`src/rtl/qam_pkg.sv`:
```
// Shared QAM receive-chain types and helpers (symbol length, state enum, Gray decode).
// Gray decode is applied by the serializer only when P2S_GRAY_EN is defined.
package qam_pkg;

   typedef enum logic {IDLE, RUN} p2s_state_t;

   function automatic int sym_len(input int bpr);
      return 2 * bpr;
   endfunction

   function automatic int cnt_w(input int n);
      return (n <= 2) ? 1 : $clog2(n);
   endfunction

   // Zero-extended rails decode correctly: leading zero Gray bits stay zero.
   function automatic logic [7:0] gray2bin(input logic [7:0] g);
      logic [7:0] b;
      b[7] = g[7];
      for (int k = 6; k >= 0; k--) b[k] = b[k+1] ^ g[k];
      return b;
   endfunction

endpackage

```
`src/rtl/qam_p2s_serializer_word_build.sv`:
```
// Combinational word builder: rail order, bit order, optional Gray decode.
// Gray decode enabled with `define P2S_GRAY_EN.
module p2s_word_build
   import qam_pkg::*;
#(
   parameter int BITS_PER_RAIL = 2,
   parameter int Q_FIRST       = 1,
   parameter int MSB_FIRST     = 1
) (
   input  logic [BITS_PER_RAIL-1:0]   sym_i,
   input  logic [BITS_PER_RAIL-1:0]   sym_q,
   output logic [2*BITS_PER_RAIL-1:0] word
);

   logic [BITS_PER_RAIL-1:0] i_bin, q_bin;
   logic [BITS_PER_RAIL-1:0] i_ord, q_ord;

   always_comb begin
`ifdef P2S_GRAY_EN
      i_bin = BITS_PER_RAIL'(gray2bin(8'(sym_i)));
      q_bin = BITS_PER_RAIL'(gray2bin(8'(sym_q)));
`else
      i_bin = sym_i;
      q_bin = sym_q;
`endif
      i_ord = i_bin;
      q_ord = q_bin;
      if (MSB_FIRST == 0) begin
         for (int k = 0; k < BITS_PER_RAIL; k++) begin
            i_ord[k] = i_bin[BITS_PER_RAIL-1-k];
            q_ord[k] = q_bin[BITS_PER_RAIL-1-k];
         end
      end
      word = (Q_FIRST != 0) ? {q_ord, i_ord} : {i_ord, q_ord};
   end

endmodule

```
`src/rtl/qam_p2s_serializer.sv`:
```
// Slicer-output parallel-to-serial converter with one-deep holding register.
// Define P2S_GRAY_EN to Gray-decode each rail before serialisation.
module qam_p2s_serializer
   import qam_pkg::*;
#(
   parameter int BITS_PER_RAIL = 2,
   parameter int Q_FIRST       = 1,
   parameter int MSB_FIRST     = 1
) (
   input  logic                     clk,
   input  logic                     reset,
   input  logic                     sam_clk_en,
   input  logic                     sym_valid,
   output logic                     sym_ready,
   input  logic [BITS_PER_RAIL-1:0] sym_I,
   input  logic [BITS_PER_RAIL-1:0] sym_Q,
   output logic                     p_to_s,
   output logic                     bit_valid,
   output logic                     sym_start,
   output logic                     underrun
);

   localparam int N  = sym_len(BITS_PER_RAIL);
   localparam int CW = cnt_w(N);
   localparam logic [CW-1:0] LAST = CW'(N - 1);
   localparam logic [CW-1:0] ONE  = CW'(1);

   p2s_state_t    state_q, state_d;
   logic [N-1:0]  hold_q, hold_d, sr_q, sr_d, word;
   logic [CW-1:0] bit_cnt_q, bit_cnt_d;
   logic          hold_full_q, hold_full_d;
   logic          p_to_s_q, p_to_s_d;
   logic          bit_valid_q, bit_valid_d;
   logic          sym_start_q, sym_start_d;
   logic          underrun_q, underrun_d;
   logic          boundary, consume, accept;

   p2s_word_build #(
      .BITS_PER_RAIL(BITS_PER_RAIL),
      .Q_FIRST      (Q_FIRST),
      .MSB_FIRST    (MSB_FIRST)
   ) u_build (
      .sym_i(sym_I),
      .sym_q(sym_Q),
      .word (word)
   );

   always_comb begin
      state_d     = state_q;
      sr_d        = sr_q;
      bit_cnt_d   = bit_cnt_q;
      p_to_s_d    = p_to_s_q;
      bit_valid_d = bit_valid_q;
      sym_start_d = sym_start_q;
      underrun_d  = 1'b0;

      boundary  = (state_q == IDLE) || (bit_cnt_q == '0);
      consume   = sam_clk_en & hold_full_q & boundary;
      sym_ready = ~hold_full_q | consume;
      accept    = sym_valid & sym_ready;

      // Consume and accept may coincide: old word shifts out, new one lands.
      hold_full_d = accept | (hold_full_q & ~consume);
      hold_d      = accept ? word : hold_q;

      if (sam_clk_en) begin
         unique case (1'b1)
            consume: begin
               state_d     = RUN;
               p_to_s_d    = hold_q[N-1];
               sr_d        = hold_q << 1;
               sym_start_d = 1'b1;
               bit_valid_d = 1'b1;
               bit_cnt_d   = ONE;
            end
            boundary & ~hold_full_q: begin
               state_d     = IDLE;
               p_to_s_d    = 1'b0;
               sym_start_d = 1'b0;
               bit_valid_d = 1'b0;
               underrun_d  = (state_q == RUN);
            end
            ~boundary: begin
               p_to_s_d    = sr_q[N-1];
               sr_d        = sr_q << 1;
               sym_start_d = 1'b0;
               bit_valid_d = 1'b1;
               bit_cnt_d   = (bit_cnt_q == LAST) ? '0 : bit_cnt_q + ONE;
            end
            default: ;
         endcase
      end
   end

   always_ff @(posedge clk or negedge reset) begin
      if (!reset) begin
         state_q     <= IDLE;
         hold_q      <= '0;
         sr_q        <= '0;
         bit_cnt_q   <= '0;
         hold_full_q <= 1'b0;
         p_to_s_q    <= 1'b0;
         bit_valid_q <= 1'b0;
         sym_start_q <= 1'b0;
         underrun_q  <= 1'b0;
      end else begin
         state_q     <= state_d;
         hold_q      <= hold_d;
         sr_q        <= sr_d;
         bit_cnt_q   <= bit_cnt_d;
         hold_full_q <= hold_full_d;
         p_to_s_q    <= p_to_s_d;
         bit_valid_q <= bit_valid_d;
         sym_start_q <= sym_start_d;
         underrun_q  <= underrun_d;
      end
   end

   assign p_to_s    = p_to_s_q;
   assign bit_valid = bit_valid_q;
   assign sym_start = sym_start_q;
   assign underrun  = underrun_q;

endmodule

```
`config.mk`:
```
export PLATFORM = asap7
export DESIGN_NAME = qam_p2s_serializer
export DESIGN_NICKNAME = d
export VERILOG_FILES = /design/src/rtl/qam_pkg.sv /design/src/rtl/qam_p2s_serializer_word_build.sv /design/src/rtl/qam_p2s_serializer.sv
export SDC_FILE = /design/constraint.sdc
export NUM_CORES = 1
export LEC_CHECK = 0
export BUFFER_PORTS_ARGS = -buffer_cell BUFx3_ASAP7_75t_R
export CAP_MARGIN = 10
export CORE_MARGIN = 0.75
export CORE_UTILIZATION = 49
export CORNER = TC
export DETAILED_ROUTE_END_ITERATION = 12
export PLACE_DENSITY = 0.74
export SLEW_MARGIN = 20
export SYNTH_ARGS = -nofsm -noshare
export SYNTH_HDL_FRONTEND = slang
export SYNTH_SLANG_ARGS = --single-unit
```
`constraint.sdc`:
```
# times in ps, capacitances in fF
create_clock -name clk -period 210 [get_ports clk]
set_input_delay 52.5 -clock clk [delete_from_list [all_inputs] [get_ports clk]]
set_output_delay 52.5 -clock clk [all_outputs]
set_load 10 [all_outputs]
```
* Word-level counts from Yosys, hierarchy flattened
Index checks and enable logic that the tools add are counted.
** Cells by class
- Reduce and logical (&&, ||, !) cells :: 14
- Add/sub/neg operators :: 1
- Muxes and demuxes :: 9
- Bitwise operators :: 11
- Equality and inequality tests :: 1
** Operator list (count)
- 2-bit AND reduction :: 5
- 4-bit one-hot mux with 2 select lines :: 1
- 2-bit nonzero test :: 4
- 1-bit one-hot mux with 2 select lines :: 3
- 1-bit bitwise AND :: 5
- 1-bit NOT :: 4
- 2-bit one-hot mux with 2 select lines :: 1
- 2-bit OR reduction :: 2
- 1-bit one-hot mux with 3 select lines :: 1
- 3-bit nonzero test :: 1
- 2-bit by 1-bit adder with 2-bit output (second input constant) :: 1
- 2-bit == test (second input constant) :: 1
- 2-bit zero test :: 1
- 1-bit two-way mux :: 2
- 2-bit two-way mux :: 1
- 1-bit OR :: 2
- 1-bit logical OR :: 1
** Storage, ports and cells
- Word-level logic and storage cells :: 45
- Output and inout port bits :: 5
- Register bits after elaboration :: 16

* Depth between registers and ports, before layout
Gate-level depths: netlist of the first run.
- Depth in word-level cells :: 6
- Depth in mapped cells :: 6
- Mapped depth without buffers :: 4

* Hierarchy
Synthesis of the first run repeated with hierarchy kept, for this count alone.
** Unflattened totals
- Cells, all modules :: 79
- Area, all modules :: 11.139 um^2
** By module, submodules not included
- qam_p2s_serializer :: sequential area each 5.686 um^2, cells an instance 75, instances 1, area each 10.848 um^2
- p2s_word_build :: sequential area each 0.000 um^2, cells an instance 4, instances 1, area each 0.292 um^2

* Worst setup path after synthesis of the first run
OpenSTA, ideal clock, no wires.
- Path kind :: register -> register
- Start :: register state_q
- End :: register hold_q[3]
- Library setup time :: 18.8 ps
- Data required time :: 191.2 ps
- Buffers on the path :: 2
- Stages on the path, launching flop included :: 7
- Arrival time :: 214.0 ps
- Clock period less this slack :: 232.8 ps
- Setup slack :: -22.8 ps
- Cell sequence :: DFFASRHQNx1 > AO21x1 > BUFx6f > AO21x1 > BUFx6f > NAND2x2 > OA21x2
** Between the ends
- Cells in the longest elaborated chain, start to end :: 5
** RTL lines
- start, declared :: line qam_p2s_serializer.sv:28 : p2s_state_t state_q, state_d;
- start signal, assigned :: line qam_p2s_serializer.sv:107 : state_q <= state_d;
- 1-bit NOT :: line qam_p2s_serializer.sv:57 : boundary = (state_q == IDLE) || (bit_cnt_q == '0);
- 1-bit logical OR :: line qam_p2s_serializer.sv:57
- 1-bit bitwise AND :: line qam_p2s_serializer.sv:58 : consume = sam_clk_en & hold_full_q & boundary;
- 1-bit OR :: line qam_p2s_serializer.sv:59 : sym_ready = ~hold_full_q | consume;
- net sym_ready :: line qam_p2s_serializer.sv:14 : output logic sym_ready,
- 1-bit bitwise AND :: line qam_p2s_serializer.sv:60 : accept = sym_valid & sym_ready;
- end signal, assigned :: line qam_p2s_serializer.sv:108 : hold_q <= hold_d;
- end, declared :: line qam_p2s_serializer.sv:29 : logic [N-1:0] hold_q, hold_d, sr_q, sr_d, word;
The timed path passes the listed nets, and every way through them passes these cells.
A chain may end at the register's enable or synchronous reset.

* Worst setup path after layout of the first run
- Start :: register state_q
- End :: output port sym_ready
** Between the ends
- Cells in the longest elaborated chain, start to end :: 4
** RTL lines (line)
- 1-bit NOT :: qam_p2s_serializer.sv:57
- 1-bit logical OR :: qam_p2s_serializer.sv:57
- 1-bit bitwise AND :: qam_p2s_serializer.sv:58
- 1-bit OR :: qam_p2s_serializer.sv:59
- end, declared :: qam_p2s_serializer.sv:14
No other way between the ends.

==> flow_summary_export.csv, run 1 <==
group,metric,value,unit
floorplanning,start_util,0.503,
run_status,status,"finished, violations left",
synthesis,synth_top_area_frac,0.524,
synthesis,netlist-cell-type-count,19,
global_route,grt_overflow,0,
global_route,first_global_vias,717,
route,routedWlPerCell,1.16,µm
setup_path,worstSetupPathType,"register to output pin",
global_route,grt_max_degree,16,
placed_design,hpwl,132,µm
power_and_ir_drop,ir_worst_vdd,0.00875,V
route,ant_nets,0,
clock_tree,numCtsBuffers,3,
sta,hold_violations,0,
min_path,hold_class,"primary input to async pin",
synthesis,yosys.area_share.adder,0,
sta,max_freq,4050,MHz
setup_path,critPathArrivalTime,195,ps
flow_run,maxCapViolCount,0,
sta,slew_viol_final,0,
route,totalWireLength,169,µm
sta,relSlewSlack,0.815,
global_route,grt_pass1_wl,290,µm
clock_tree,path_clk_slew,26,ps
power_and_ir_drop,p_per_area,25700,nW/µm²
clock_tree,clock_latency,42,ps
final_layout,drive_above_1_share,0.321,
setup_path,worstPathMaxFanout,2,
synthesis,synth_area,10.8,µm²
sta,finalCritPeriodShare,1.18,
power_and_ir_drop,leakagePower,0.0104,µW
clock_tree,h-tree-depth,1,
final_layout,nFillCells,133,
sta,setup_viol,1,
sta,setup_slack,-37.1,ps
clock_tree,cts_tree,"done",
clock_tree,cts.sinks,15,
setup_path,regToRegSetupSlack,1,ps
synthesis,yosys.area_share.simple,0.129,
clock_tree,hold_buffers,0,
global_route,grtUsageTotal,0.0635,
floorplanning,die_h,6.21,µm
synthesis,yosys-top-cells-area,"DFFASRHQNx1 52%, INVx1 6.5%, AND3x1 4.8%",
route,drc,0,
clock_tree,clock-root-buffer,"BUFx2",
synthesis,synth_compound_area_frac,0.238,
final_layout,postLayoutCellArea,14.5,µm²
final_layout,areaGrowthSynthToFinish,33.6,%
floorplanning,row_count,17,
setup_path,required,158,ps
synthesis,synth_comb_area_leader,"compound AO/OA/AOI/OAI gates",
sta,skew,2.88,ps
floorplanning,dieArea,38.5,µm²
setup_path,cp-start-kind,"register",
placed_design,dpl-instance-area,13.6,µm²
synthesis,ys_seq_elements,15,
synthesis,seq_area_frac_synth,0.524,
placed_design,port_buffers,12,
route,initialDrtViolationCount,13,
floorplanning,io_pins,13,
setup_path,crit_path_end_kind,"output pin",
floorplanning,die_x,6.21,µm
sta,tightestPinTransition,59.1,ps
route,vias_per_cell,5.12,
placed_design,place.gp.congestion,0.497,
synthesis,synthXorXnorAreaFrac,0,
sta,min_period,247,ps
run_status,violations,"negative setup slack",
route,firstDrtPassIters,2,
synthesis,synth_top_area_cell,"DFFASRHQNx1",
floorplanning,core_area,21.6,µm²
final_layout,num_antenna_cells,0,
synthesis,ys_warn_count,1,
final_layout,fin_util,0.672,
sta,rsz0062_at_grt,"true",
synthesis,synth.avg_cell_area,0.145,µm²
clock_tree,clockBufferDepth,2,
final_layout,layout.nets,121,
synthesis,syn_inst,75,
route,num_vias,747,
## cell usage in the layout, fill, tap and decap left out, drive strengths merged, types with 4 or more instances in the layout
| master | instances |
|---|---|
| BUF | 27 |
| OR3 | 4 |
| AO21 | 9 |
| TIEHI | 15 |
| AND3 | 6 |
| AOI21 | 4 |
| INV | 16 |
| DFFASRHQN | 15 |
## worst max-delay path: stages, from the launching register on
cell and delay, ps:
DFFASRHQNx1 67, AO21x1 31, AO21x1 28, BUFx6f 26
## state kept, by name (all words and copies together) (netlist names)
| name | cells |
|---|---|
| hold_q | 4 |
| sr_q | 3 |
| bit_cnt_q | 2 |
| bit_valid | 1 |
| hold_full_q | 1 |
| p_to_s | 1 |
| state_q | 1 |
| sym_start | 1 |
| underrun | 1 |
## report_power, final
group | internal (µW) | switching [µW]
sequential | 118 | 18.2
combinational | 93.3 | 99.1
clock | 19.4 | 25.2
## final cells by class
cell class | count | area, µm² | area share
tie cells | 15 | 0.656 | 0.0453
inverters | 16 | 0.700 | 0.0483
clock buffers | 4 | 0.292 | 0.0201
flip-flops and latches | 15 | 5.69 | 0.392
repair buffers | 23 | 2.19 | 0.151
well taps | 34 | 0.991 | 0.0684
multi-input cells | 39 | 3.98 | 0.275
## final timing paths
check | from | depth (start not counted) | to
worst max-delay path | state_q$_DFFE_PN0P_ | 3 | sym_ready
worst min-delay path | reset | 1 | state_q$_DFFE_PN0P_
worst max register to register | state_q$_DFFE_PN0P_ | 5 | hold_q[3]$_DFFE_PN0P_
worst min register to register | bit_valid$_DFFE_PN0P_ | 1 | bit_valid$_DFFE_PN0P_
max in group asynchronous | reset | 1 | hold_q[3]$_DFFE_PN0P_
min in group clk | sam_clk_en | 2 | sym_start$_DFFE_PN0P_
## logic make-up after synthesis
logic type             after synthesis
other                                1
AO/OA/AOI/OAI                       24
buffers and inverters               20
AND/OR/NAND/NOR                     15
flip-flops                          15
## timing repair
item                                    CTS  global route
hold endpoints to repair                  0             0
resized for setup                         2             4
pin swaps                                 0             5
endpoints found under the setup margin    6            12
setup buffers                             4             7
## metal layers
| metal | vias up | track usage | share of wire | wire (µm) |
|---|---|---|---|---|
| M6 | 0 | 0 | 0 | 0 |
| M1 | 304 | - | - | - |
| M7 | - | 0 | 0 | 0 |
| M4 | 4 | 0.0177 | 0.10 | 17 |
| M2 | 401 | 0.135 | 0.35 | 59 |
| M3 | 38 | 0.138 | 0.52 | 88 |
| M5 | 0 | 0.0196 | 0.024 | 4 |
## per-stage QoR
stage / setup TNS (ps) / hold WS [ps] / worst slack, ps / total power [µW] / cells
finish: -37.1 / 3.20 / -37.1 / 373 / 146
CTS: -43.4 / 3.34 / -41.4 / 371 / 145
detailed placement: -1.92 / 54.8 / -1.92 / 310 / 137
global placement: 0 / 54.5 / 0.713 / 308 / 137
global route: -69.5 / 1.36 / -45.6 / 389 / 146
floorplan: -111 / 31.3 / -22.6 / 278 / 89
## cell usage after synthesis, drive strengths merged
cell type	number
INV	16
OA21	3
AND4	1
BUF	4
NAND2	2
OR3	4
OA211	1
OAI21	3
AND3	6
TIEHI	1
AO22	3
NOR2	2
DFFASRHQN	15
AOI21	4
AO21	9
AO32	1
Note: power is estimated with default switching activity, not from simulation.
==> run 2: changes to the inputs <==
--- a/config.mk
+++ b/config.mk
@@ -11,4 +11,5 @@
 export CORE_UTILIZATION = 49
 export CORNER = TC
+export CTS_CLUSTER_SIZE = 40
 export DETAILED_ROUTE_END_ITERATION = 12
 export PLACE_DENSITY = 0.74
==> constraint.sdc (replaced) <==
# times in ps, capacitances in fF
create_clock -name clk -period 210 [get_ports clk]
set_input_delay 52.5 -clock clk [delete_from_list [all_inputs] [get_ports clk]]
set_output_delay 52.5 -clock clk [all_outputs]
set_load 5 [all_outputs]
==> flow_summary_export.csv, run 2 (synthesis results as in run 1) <==
group,metric,value,unit
final_layout,layout.nets,119,
clock_tree,clock_latency,43,ps
setup_path,cp_common_cell,"AO21x1",
route,vias_per_cell,5.19,
global_route,grt_max_degree,16,
sta,tightestPinTransition,58.0,ps
global_route,grtUsageTotal,0.0688,
setup_path,startpoint,"state_q$_DFFE_PN0P_",
final_layout,final_cells,144,
route,firstDrtPassIters,2,
min_path,hold_class,"primary input to async pin",
floorplanning,io_pins,13,
power_and_ir_drop,p_clk_frac,0.131,
power_and_ir_drop,netSwitchingPower,126,µW
power_and_ir_drop,power,345,µW
placed_design,dp.cells,136,
sta,max_freq,4090,MHz
setup_path,critPathMaxStageDelay,67,ps
route,wl_m4,8,µm
setup_path,worstPathMaxFanout,2,
power_and_ir_drop,ir_worst_vdd,0.00836,V
setup_path,worstSetupPathType,"register to output pin",
power_and_ir_drop,switching_share,0.364,
route,totalWireLength,173,µm
route,num_vias,747,
clock_tree,numCtsBuffers,3,
setup_path,crit_slowest_cell,"DFFASRHQNx1",
sta,setup_viol,1,
power_and_ir_drop,p_per_area,24400,nW/µm²
final_layout,areaGrowthSynthToFinish,30.4,%
floorplanning,dieArea,38.5,µm²
placed_design,hpwl,125,µm
route,ant_nets,0,
sta,slew_viol_final,0,
clock_tree,post_cts_resize_count,0,
route,m2Wirelength,68,µm
setup_path,path_cells,"AO21x1, AO21x1, BUFx3",
final_layout,largest-register,"hold_q",
sta,fin_hold_ws,2.75,ps
floorplanning,start_util,0.503,
power_and_ir_drop,seqPwrFrac,0.395,
clock_tree,path_clk_slew,26,ps
route,routedWlPerCell,1.20,µm
global_route,grt_overflow,0,
power_and_ir_drop,pwr-share-comb,0.473,
sta,finalCritPeriodShare,1.16,
route,initialDrtViolationCount,3,
global_route,grt_pass1_wl,309,µm
final_layout,mostFrequentLayoutCells,"21 x BUFx3, 16 x INVx1, 15 x DFFASRHQNx1, 15 x TIEHIx1",
floorplanning,row_count,17,
floorplanning,die_h,6.21,µm
run_status,status,"finished, violations left",
sta,min_period,244,ps
final_layout,postLayoutCellArea,14.1,µm²
final_layout,multi_input_area,3.98,µm²
setup_path,cp-start-kind,"register",
final_layout,layout_commonest_cell,"BUFx3",
final_layout,ff_latch_area,5.69,µm²
clock_tree,clockBufferDepth,2,
final_layout,largest_register_ffs,4,
sta,skew,2.88,ps
setup_path,crit_path_end_kind,"output pin",
clock_tree,cts.sinks,15,
floorplanning,die_x,6.21,µm
global_route,first_global_vias,739,
clock_tree,h-tree-depth,1,
setup_path,required,158,ps
power_and_ir_drop,leakagePower,0.00968,µW
clock_tree,clock-root-buffer,"BUFx2",
route,drc,0,
final_layout,nFillCells,116,
flow_run,maxCapViolCount,0,
placed_design,port_buffers,12,
sta,relSlewSlack,0.819,
route,dr_wl_m3,89,µm
sta,hold_violations,0,
sta,rsz0062_at_grt,"true",
final_layout,drive_above_1_share,0.309,
placed_design,place.gp.congestion,0.474,
final_layout,num_antenna_cells,0,
clock_tree,cts_tree,"done",
sta,setup_slack,-34.5,ps
clock_tree,hold_buffers,0,
final_layout,reg_top3,"hold_q: 4 flops, sr_q: 3 flops, bit_cnt_q: 2 flops",
placed_design,dpl-instance-area,13.5,µm²
setup_path,critPathArrivalTime,192,ps
setup_path,timing.rr.start,"state_q$_DFFE_PN0P_",
floorplanning,core_area,21.6,µm²
run_status,violations,"negative setup slack",
power_and_ir_drop,p_int,219,µW
run 2: per-stage QoR:
stage                     worst slack, ps  utilization  setup TNS (ps)
final                               -34.5        0.656           -34.5
after global routing                -43.7        0.656           -47.8
after CTS                           -34.9        0.652           -34.9
after detailed placement           0.0748        0.626               0
after global placement               3.87        0.626               0
after floorplan                     -17.6            -           -82.4
run 2: power by group through the flow:
stage / Clock (µW) / Combinational, µW / Sequential (µW)
floorplan: 0 / 121 / 142
global placement: 0 / 145 / 142
detailed placement: 0 / 146 / 142
CTS: 46.1 / 159 / 137
global route: 49.8 / 172 / 139
finish: 45.3 / 163 / 136
run 2: area by class of cell:
cell class,instances,area share
Sequential cell,15,0.402
Multi-Input combinational cell,39,0.281
Clock buffer,4,0.0206
Tap cell,34,0.0701
Tie cell,15,0.0464
Timing Repair Buffer,21,0.130
Inverter,16,0.0495
run 2: worst max-delay path: cells and delay by family (launching register included):
family | cells | cell delay (ps)
AOI/OAI and AO/OA | 2 | 56
buffers and inverters | 1 | 26
DFF | 1 | 67
run 2: worst paths after layout:
kind | endpoint | slack (ps) | depth (start not counted)
min in group clk | sym_start$_DFFE_PN0P_ | 25 | 2
worst max register to register | hold_q[3]$_DFFE_PN0P_ | 4 | 5
worst min-delay path | state_q$_DFFE_PN0P_ | 3 | 1
max in group asynchronous | hold_q[1]$_DFFE_PN0P_ | 191 | 1
worst max-delay path | sym_ready | -34 | 3
worst min register to register | sym_start$_DFFE_PN0P_ | 55 | 1
run 2: routing by layer:
metal / share of wire / global-route usage / up-vias
M7: 0 / 0 / -
M6: 0 / 0 / 0
M5: 0.035 / 0.0343 / 0
M4: 0.046 / 0.0189 / 9
M3: 0.51 / 0.136 / 34
M2: 0.39 / 0.150 / 404
M1: - / - / 300
run 2: what timing repair did:
action | in CTS | in global routing
setup endpoints to repair | 5 | 2
setup buffers | 3 | 2
pin swaps | 0 | 1
